## config.mk

```make
export PLATFORM = ihp-sg13g2
export DESIGN_NAME = sysid_check_ctrl
export DESIGN_NICKNAME = d
export VERILOG_FILES = /design/src/rtl/sysid_check_ctrl.sv
export SDC_FILE = /design/constraint.sdc
export NUM_CORES = 1
export LEC_CHECK = 0
export ABC_AREA = 1
export BUFFER_PORTS_ARGS = -buffer_cell sg13g2_buf_2
export CAP_MARGIN = 20
export CORE_MARGIN = 25
export CORE_UTILIZATION = 51
export CTS_CLUSTER_DIAMETER = 150
export DETAILED_ROUTE_END_ITERATION = 7
export HOLD_SLACK_MARGIN = 0.02
export PLACE_DENSITY = 0.84
export SLEW_MARGIN = 40
export SYNTH_ARGS = -nofsm -noshare
export SYNTH_HDL_FRONTEND = slang
export SYNTH_SLANG_ARGS = --single-unit
export TNS_END_PERCENT = 20
```

## constraint.sdc

```tcl
create_clock -name clock -period 1.03 [get_ports clock]
set_clock_uncertainty 0.15 [all_clocks]
set_input_delay 0.1545 -clock clock [delete_from_list [all_inputs] [get_ports clock]]
set_output_delay 0.1545 -clock clock [all_outputs]
set_load 0.02 [all_outputs]
```

## src/rtl/sysid_check_ctrl.sv

```systemverilog
// Boot-time system-ID check sequencer: reads ID and timestamp words, compares them
// against expected values, then arbitrates the slave for a host Avalon-MM master.
module sysid_check_ctrl #(
   parameter logic [31:0] EXPECTED_ID   = 32'd0,
   parameter logic [31:0] EXPECTED_TS   = 32'd1488914704,
   parameter int          SETTLE_CYCLES = 4
) (
   input  logic        clock,
   input  logic        reset_n,
   output logic        sys_address,
   input  logic [31:0] sys_readdata,
   input  logic        host_read,
   input  logic        host_address,
   output logic        host_waitrequest,
   output logic [31:0] host_readdata,
   input  logic        recheck,
   output logic        busy,
   output logic        done,
   output logic        id_ok,
   output logic        ts_ok,
   output logic [31:0] id_value,
   output logic [31:0] ts_value
);

   localparam int CW = (SETTLE_CYCLES > 1) ? $clog2(SETTLE_CYCLES + 1) : 1;
   localparam logic [CW-1:0] LAST = (SETTLE_CYCLES == 0) ? '0 : CW'(SETTLE_CYCLES - 1);

   typedef enum logic [2:0] {SETTLE, RD_ID, RD_TS, CMP, DONE, HOST} state_t;

   state_t        r_state;
   state_t        w_next;
   logic [CW-1:0] r_cnt;
   logic          r_addr;
   logic [31:0]   r_id;
   logic [31:0]   r_ts;
   logic          r_id_ok;
   logic          r_ts_ok;
   logic          r_pend;     // recheck seen during HOST, acted on in the next DONE
   logic          w_restart;

   always_comb begin
      w_next    = r_state;
      w_restart = 1'b0;
      case (r_state)
         SETTLE: if (SETTLE_CYCLES == 0 || r_cnt == LAST) w_next = RD_ID;
         RD_ID:  w_next = RD_TS;
         RD_TS:  w_next = CMP;
         CMP:    w_next = DONE;
         DONE: begin
            if (recheck || r_pend) begin
               w_next    = RD_ID;
               w_restart = 1'b1;
            end else if (host_read) begin
               w_next = HOST;
            end
         end
         HOST:    w_next = DONE;
         default: w_next = SETTLE;
      endcase
   end

   always_ff @(posedge clock) begin
      if (!reset_n) begin
         r_state <= SETTLE;
         r_cnt   <= '0;
         r_addr  <= 1'b0;
         r_id    <= '0;
         r_ts    <= '0;
         r_id_ok <= 1'b0;
         r_ts_ok <= 1'b0;
         r_pend  <= 1'b0;
      end else begin
         r_state <= w_next;
         if (r_state == SETTLE) r_cnt <= r_cnt + 1'b1;
         case (w_next)
            RD_ID:   r_addr <= 1'b0;
            RD_TS:   r_addr <= 1'b1;
            HOST:    r_addr <= host_address;
            default: r_addr <= r_addr;
         endcase
         if (r_state == RD_ID) r_id <= sys_readdata;
         if (r_state == RD_TS) r_ts <= sys_readdata;
         if (r_state == CMP) begin
            r_id_ok <= (r_id == EXPECTED_ID);
            r_ts_ok <= (r_ts == EXPECTED_TS);
         end
         if (w_restart) begin
            r_id_ok <= 1'b0;
            r_ts_ok <= 1'b0;
            r_pend  <= 1'b0;
         end else if (r_state == HOST && recheck) begin
            r_pend <= 1'b1;
         end
      end
   end

   assign sys_address      = r_addr;
   assign busy             = (r_state == SETTLE) || (r_state == RD_ID) ||
                             (r_state == RD_TS)  || (r_state == CMP);
   assign done             = (r_state == DONE) || (r_state == HOST);
   assign host_waitrequest = (r_state != HOST);
   assign host_readdata    = (r_state == HOST) ? sys_readdata : 32'd0;
   assign id_ok            = r_id_ok;
   assign ts_ok            = r_ts_ok;
   assign id_value         = r_id;
   assign ts_value         = r_ts;

endmodule

```

==> results.toml, run 1 <==
[setup_path]
cp_max_fo = 6
crit_buf_inv = 4
path_cells = "inv_2 > nor2_2 > nand2_2 > buf_8 > buf_4 > nor2b_1 > buf_2"
cpLargestDelayFamily = "buffers and inverters"
cp.arrival_ps = 1060
slowest_delay_ps = 190
crit_path_top_delay_cell = "dfrbpq_2"
crit_path_end_kind = "output port"
crit_path_start_kind = "register"
worst_ep_required_time_ps = 730
critical_path_class = "reg -> out"

[timing]
timing.final.crit_period_ps = 1366
hold_violations = 0
post-route-period-util_pct = 132.6
max_freq_ghz = 0.7320
drv_fanout = 1
rsz0062_at_grt = "true"
setup-violations-final = 99
fin_ws_ps = -336.1
slew_headroom_pct = 92.09
drv_slew = 0
tightest_slew_ps = 198.4
whs_ps = 85.28

[final_layout]
syn_to_final_growth_pct = 55.38
mostFrequentLayoutCells = "buf_2 (144), inv_1 (75), tiehi (74)"
post-route-cell-area_mm2 = 0.009983
drive_above_1_share_pct = 31.11
num_antenna_cells = 0
final_common_cell = "buf_2"
nNetsFinal = 766
fin_util_pct = 81.78
fin_cells = 733

[place]
dpl-instance-area_mm2 = 0.008629
place_inst = 667
io_buffer_count = 138
place_ws_ps = -76.15
place_congestion = 0.5956
dp_hpwl_um = 13760

[yosys]
ys_seq_area_share_pct = 56.43
synth_cell_types = 19
synth_area_mm2 = 0.006425
syn_area_per_cell_um2 = 15.44
ys_seq_elements = 74
syn_inst = 416
yosys_warnings = 1

[global_route]
grtUsagemetal2_pct = 23.91
grt_pass1_wl_um = 27220
grt_usage_pct = 9.356
metal4_usage_pct = 0.2420
grt_pass1_vias = 3960
antenna_found_initial = 0
grt_max_degree = 17
grt.overflow.total = 0
top_usage_layer = "Metal2"
use_metal3_pct = 14.39

[detailed_routing]
drt-wirelength-per-cell_um = 24.70
viasPerCell = 5.173
routed_wl_um = 18100
drt.antenna.violating_nets = 0
dr.pass1.iters = 4
drt_iter0_markers = 319
drc = 0
vias = 3792

[flow_run]
cap_violations = 0

[cts]
clock_latency_ps = 340
cts.sinks = 74
cts_buffers = 17
cts_buffer_depth = 2
h-tree-depth = 4
cts_root_buf = "buf_4"
clk_pin_slew_ps = 30
cts_tree = "built"

[power]
peakVddDrop_uv = 11610
power_density_mw_per_mm2 = 793.3
p_leak_nw = 225.0

[floorplanning]
die_w_um = 162.2
die_y_um = 162.2
n_tap_cell = 0
initial_core_util_pct = 52.63
die_area_mm2 = 0.02632
core_area_mm2 = 0.01221
io_pins = 139
std_cell_rows = 29

[status]
violations = "fanout limit, setup timing"
status = "complete, but fails checks"

[hold_path]
hold_path.class = "in -> reg"
cell usage after synthesis:
master,number,share of area (%)
inv_1,70,5.9
a21oi_1,71,10
nor2_1,28,3.2
nand2_2,2,0.34
o21ai_1,66,9.3
nor2b_1,35,4.9
nor2_2,2,0.34
inv_2,1,0.11
buf_4,6,1.4
dfrbpq_1,74,56
nand2_1,20,2.3
nand2b_1,1,0.14
nand4_1,8,1.4
buf_2,10,1.4
tiehi,1,0.11
nor3_1,6,0.85
buf_1,8,0.90
nand3_1,6,0.85
a22oi_1,1,0.17
layer usage:
layer   wire, µm  part of all wire (%)  vias to the layer above
Metal5         0                     0                        -
Metal4       658                   3.6                        0
Metal3      7813                    43                      112
Metal2      9632                    53                     1711
Metal1         -                     -                     1969
repair_timing:
action	CTS	global route
setup buffers	7	5
endpoints found under the setup margin	89	110
hold buffers	35	0
endpoints found under the hold margin	69	0
pin swaps	4	7
gates resized for setup	26	30
cloned	0	0
worst reg2reg max path, stage by stage, from the launching register on:
cell	delay [ps]
dfrbpq_2	190
buf_1	90
nor2_2	90
nand2_2	80
buf_4	110
buf_4	100
o21ai_1	150
a21oi_1	80
where the power goes:
| group | switching [W] | internal, W |
|---|---|---|
| logic | 0.000829 | 0.000663 |
| registers | 0.000131 | 0.00433 |
| clock network | 0.000774 | 0.00119 |
worst paths after layout:
path	start	depth (start not counted)	endpoint	slack, ps
hold / removal	host_read	7	sys_address$_SDFFE_PN0P_	90
setup reg to reg	r_state[0]$_SDFF_PN0_	7	ts_value[11]$_SDFFE_PN0P_	-150
setup / recovery	r_state[0]$_SDFF_PN0_	7	host_readdata[29]	-340
hold reg to reg	ts_value[6]$_SDFFE_PN0P_	2	ts_value[6]$_SDFFE_PN0P_	150
state kept, by name, summed over array words and instances (netlist names):
| signal | flops |
|---|---|
| id_ok | 1 |
| id_value | 32 |
| r_cnt | 3 |
| r_pend | 1 |
| r_state | 3 |
| sys_address | 1 |
| ts_ok | 1 |
| ts_value | 32 |
through the flow:
stage / total power (W) / TNS (ps)
final: 0.007920 / -14920
after global routing: 0.008258 / -23560
after CTS: 0.007850 / -21820
after detailed placement: 0.005759 / -2166
after global placement: 0.005712 / -94.19
after floorplan: 0.005175 / -667.8
kinds of logic (layout without fill, tap and decap cells):
logic type / after synthesis / in the layout / share of synthesized area [%]
compound gates: 138 / 138 / 19.51
buf+inv: 95 / 339 / 9.715
other cells: 1 / 74 / 0.1130
simple gates: 108 / 108 / 14.23
flops: 74 / 74 / 56.43
area by class of cell:
class	instances	area [µm²]
Sequential cell	74	3631
Clock buffer	17	391.9
Timing Repair Buffer	245	2722
Inverter	71	390.1
Tie cell	74	537.1
Fill cell	494	2224
Clock inverter	6	32.66
Multi-Input combinational cell	246	2279
Power figures use the tool's default switching activity.
==> run 2, diff against run 1 <==
GPL_TIMING_DRIVEN = 0   (was unset)
==> run 2 against run 1 <==
  * The flow finishes with violations (hold timing, fanout limit, setup timing)
  * Sequential power about the same
  * Core utilization rose by 0.48 points
  * Critical path depth grew 1
  * Largest cell class unchanged
  * Clock power is essentially flat
  * Highest routed layer unchanged
  * Largest power group unchanged
  * Die area stayed put
  * Via count increased by 2.5%
==> results.toml, run 2 (synthesized netlist as in run 1, its figures left out) <==
[place]
place_inst = 650
io_buffer_count = 137
place_congestion = 0.5957
dp_hpwl_um = 14480
dpl-instance-area_mm2 = 0.008372

[power]
seqPwrFrac_pct = 56.8
finalPower_w = 0.007853
combPwrFrac_pct = 18.2
peakVddDrop_uv = 7420
power_density_mw_per_mm2 = 782.1
p_int_w = 0.006117
power_frac_clock_pct = 25.0
p_leak_nw = 224.1
switching_power_w = 0.001735
p_sw_share_pct = 22.10

[detailed_routing]
drt.antenna.violating_nets = 0
vias = 3885
drt-wirelength-per-cell_um = 27.31
routed_wl_um = 19630
dr.pass1.iters = 4
drt_iter0_markers = 287
drc = 0
viasPerCell = 5.403

[global_route]
grt_usage_pct = 9.877
grt_max_degree = 17
grt_pass1_wl_um = 28610
grt_pass1_vias = 3982
antenna_found_initial = 0
grt.overflow.total = 0

[setup_path]
worst_ep_required_time_ps = 730
slowest_delay_ps = 190
crit_path_end_kind = "output port"
critical_path_class = "reg -> out"
crit_path_start_kind = "register"
path_common_cell = "buf_8"
cp_max_fo = 8
path_cells = "inv_2 > nor2_2 > nand2_2 > buf_8 > buf_8 > buf_16 > nor2b_1 > buf_2"
crit_path_top_delay_cell = "dfrbpq_2"
cp.arrival_ps = 1170

[timing]
fin_ws_ps = -440.8
post-route-period-util_pct = 142.8
setup-violations-final = 108
timing.final.crit_period_ps = 1471
max_freq_ghz = 0.6799
drv_fanout = 1
slew_headroom_pct = 91.03
rsz0062_at_grt = "true"
whs_ps = -27.25
hold_violations = 1
tightest_slew_ps = 225.0
drv_slew = 0

[cts]
h-tree-depth = 4
cts.sinks = 74
clock_latency_ps = 330
cts_tree = "built"
cts_hold_buf = 35
cts_buffer_depth = 2
cts_buffers = 17
cts_root_buf = "buf_4"
clk_pin_slew_ps = 30

[final_layout]
num_antenna_cells = 0
fill_cells = 484
mostFrequentLayoutCells = "buf_2 (135), inv_1 (75), tiehi (74)"
syn_to_final_growth_pct = 56.28
post-route-cell-area_mm2 = 0.01004
fin_cells = 719
nNetsFinal = 752
fin_util_pct = 82.25
final_common_cell = "buf_2"
drive_above_1_share_pct = 31.29

[floorplanning]
std_cell_rows = 29
die_area_mm2 = 0.02632
die_w_um = 162.2
n_tap_cell = 0
io_pins = 139
initial_core_util_pct = 52.63
core_area_mm2 = 0.01221
die_y_um = 162.2

[hold_path]
hold_path.class = "in -> reg"

[status]
status = "complete, but fails checks"
violations = "hold timing, fanout limit, setup timing"

[flow_run]
cap_violations = 0
==> run 2: cell type report <==
class                           count  area [µm²]  share of cell area, %
Multi-Input combinational cell    246        2263                  22.53
Clock buffer                       17       391.9                  3.903
Sequential cell                    74        3631                  36.16
Clock inverter                      6       32.66                 0.3253
Timing Repair Buffer              207        2495                  24.85
Inverter                           71       390.1                  3.885
Tie cell                           74       537.1                  5.349
Buffer                             24       301.2                  3.000
==> run 2: metal layers <==
layer	wire length (µm)	part of all wire, %	vias to the layer above	track usage, %
Metal4	760	3.9	0	0.3804
Metal5	0	0	-	0
Metal1	-	-	1939	-
Metal2	10330	53	1823	25.10
Metal3	8546	44	123	15.20
==> run 2: final timing paths <==
kind | start | end | slack, ps | cells after the start
max reg2reg | r_state[0]$_SDFF_PN0_ | id_value[7]$_SDFFE_PN0P_ | -350 | 9
max | r_state[0]$_SDFF_PN0_ | host_readdata[22] | -440 | 8
min reg2reg | id_value[18]$_SDFFE_PN0P_ | id_value[18]$_SDFFE_PN0P_ | 150 | 2
min | recheck | r_pend$_SDFFE_PP0P_ | -30 | 3
==> run 2: stage by stage <==
stage	worst slack, ps	setup TNS, ps
6_report	-440.8	-31190
5_1_grt	-508.0	-37870
4_1_cts	-390.5	-25050
3_5_place_dp	-458.2	-32630
3_3_place_gp	-255.0	-8909
2_1_floorplan	-44.94	-667.8
==> run 2: power groups by stage <==
stage	registers, W	clock network (W)	logic (W)
2_1_floorplan	0.00464	0	0.000539
3_3_place_gp	0.00448	0	0.00116
3_5_place_dp	0.00450	0	0.00122
4_1_cts	0.00446	0.00198	0.00138
5_1_grt	0.00449	0.00210	0.00156
6_report	0.00446	0.00196	0.00143
==> run 2: repair_timing <==
action | CTS | global route
setup endpoints to repair | 104 | 109
endpoints found under the hold margin | 70 | 1
pin swaps | 2 | 1
setup buffers | 8 | 4
resized for setup | 55 | 30
==> run 2: critical path: cells and delay by family (launching register included) <==
family	cells	cell delay [ps]
buf+inv	5	420
simple gates	3	220
flops	1	190
==> run 3, diff against run 2 <==
PLACE_DENSITY = 0.82   (was 0.84)
==> run 3 against run 2 <==
  * The run still ends with hold timing, fanout limit, setup timing unresolved
  * First-iteration DRC count is 5.9% higher
  * Sequential share of layout area is 0.60 points higher
  * Power is 0.38% higher
  * Core utilization is 1.3 points lower
  * Worst hold slack worse by 24 ps
  * Combinational power hardly changed
  * Final cell count is 0.97% higher
  * Non-clock buffer count is 7 higher
  * Critical endpoint is now host_readdata[25]
==> results.toml, run 3 (synthesized netlist as in run 1, its figures left out) <==
[global_route]
grt.overflow.total = 0
grt_pass1_vias = 3911
grt_max_degree = 17
antenna_found_initial = 0
grt_usage_pct = 9.685
grt_pass1_wl_um = 27980

[place]
io_buffer_count = 137
place_congestion = 0.5956
dp_hpwl_um = 14540
place_inst = 650
dpl-instance-area_mm2 = 0.008372

[floorplanning]
io_pins = 139
std_cell_rows = 29
initial_core_util_pct = 52.63
die_w_um = 162.2
n_tap_cell = 0
die_area_mm2 = 0.02632
core_area_mm2 = 0.01221
die_y_um = 162.2

[power]
peakVddDrop_uv = 11520
combPwrFrac_pct = 18.4
p_sw_share_pct = 22.11
p_leak_nw = 232.2
power_density_mw_per_mm2 = 798.1
seqPwrFrac_pct = 56.6
power_frac_clock_pct = 24.9
switching_power_w = 0.001743
p_int_w = 0.006140

[timing]
post-route-period-util_pct = 142.0
whs_ps = -51.32
drv_slew = 0
hold_violations = 2
drv_fanout = 1
tightest_slew_ps = 198.6
slew_headroom_pct = 92.08
fin_ws_ps = -432.6
setup-violations-final = 106
rsz0062_at_grt = "true"
timing.final.crit_period_ps = 1463
fin_tns_setup_ps = -31680
max_freq_ghz = 0.6837

[setup_path]
cp_max_fo = 8
slowest_delay_ps = 190
cp.arrival_ps = 1160
path_common_cell = "buf_2"
path_cells = "inv_2 > nor2_2 > nand2_2 > buf_2 > buf_8 > buf_16 > nor2b_1 > buf_2"
crit_path_start_kind = "register"
critical_path_class = "reg -> out"
reg2reg_slack_ps = -360
worst_ep_required_time_ps = 730
crit_path_top_delay_cell = "dfrbpq_2"
crit_path_end_kind = "output port"

[final_layout]
fin_util_pct = 80.92
syn_to_final_growth_pct = 53.74
post-route-cell-area_mm2 = 0.009878
drive_above_1_share_pct = 31.13
nNetsFinal = 759
fin_cells = 726
mostFrequentLayoutCells = "buf_2 (150), inv_1 (74), tiehi (74)"
final_common_cell = "buf_2"
num_antenna_cells = 0

[detailed_routing]
drt.antenna.violating_nets = 0
viasPerCell = 5.317
drt_iter0_markers = 304
drc = 0
dr.pass1.iters = 4
drt-wirelength-per-cell_um = 26.05
routed_wl_um = 18920
vias = 3860

[cts]
clock_latency_ps = 330
cts.sinks = 74
cts_buffers = 17
h-tree-depth = 4
cts_tree = "built"
cts_hold_buf = 35
clk_pin_slew_ps = 30
cts_root_buf = "buf_4"
cts_buffer_depth = 2

[status]
violations = "hold timing, fanout limit, setup timing"
status = "complete, but fails checks"

[flow_run]
cap_violations = 0

[hold_path]
hold_path.class = "in -> reg"
==> run 3: cell count changes in the layout (fill, tap and decap cells not counted), sizes merged <==
cell	before	now
buf	213	220
==> run 3: power groups by stage <==
stage	Sequential, W	Combinational [W]	Clock [W]
floorplan	0.00464	0.000539	0
global placement	0.00449	0.00116	0
detailed placement	0.00450	0.00123	0
CTS	0.00446	0.00136	0.00199
global route	0.00448	0.00160	0.00212
finish	0.00446	0.00145	0.00197
==> run 3: worst max-delay path: cells and delay by family (launching register included) <==
kind,cells,cell delay [ps]
simple gates,3,220
flops,1,190
buf+inv,5,400
==> run 3: repair_timing <==
| action | CTS | global route |
|---|---|---|
| gates resized for setup | 42 | 34 |
| pin swaps | 1 | 2 |
| setup endpoints to repair | 103 | 109 |
| setup buffers | 13 | 9 |
| endpoints found under the hold margin | 70 | 4 |
==> run 3: layout make-up <==
cell class / count / area, µm²
plain buffers: 24 / 264.9
clock buffers: 17 / 391.9
clock inverters: 6 / 32.66
fillers: 473 / 2330
inverters: 71 / 395.5
multi-input cells: 246 / 2264
flip-flops and latches: 74 / 3631
tie cells: 74 / 537.1
repair buffers: 214 / 2361
==> run 3: worst paths after layout <==
kind,from,to,cells after the start
max,r_state[0]$_SDFF_PN0_,host_readdata[25],8
min,recheck,r_pend$_SDFFE_PP0P_,3
max reg2reg,r_state[0]$_SDFF_PN0_,id_value[9]$_SDFFE_PN0P_,12
min reg2reg,sys_address$_SDFFE_PN0P_,sys_address$_SDFFE_PN0P_,2
==> run 3: metrics by stage <==
| stage | setup slack (ps) | power, W |
|---|---|---|
| 5_1_grt | -524.7 | 0.008201 |
| 3_5_place_dp | -447.6 | 0.005728 |
| 6_report | -432.6 | 0.007883 |
| 3_3_place_gp | -243.5 | 0.005651 |
| 2_1_floorplan | -44.94 | 0.005175 |
| 4_1_cts | -445.9 | 0.007808 |
==> run 3: metal layers <==
| layer | vias to the layer above | track usage (%) | wire length [µm] |
|---|---|---|---|
| Metal1 | 1951 | - | - |
| Metal2 | 1783 | 24.39 | 9755 |
| Metal3 | 124 | 14.87 | 8343 |
| Metal4 | 2 | 0.6397 | 810 |
| Metal5 | - | 0 | 5 |
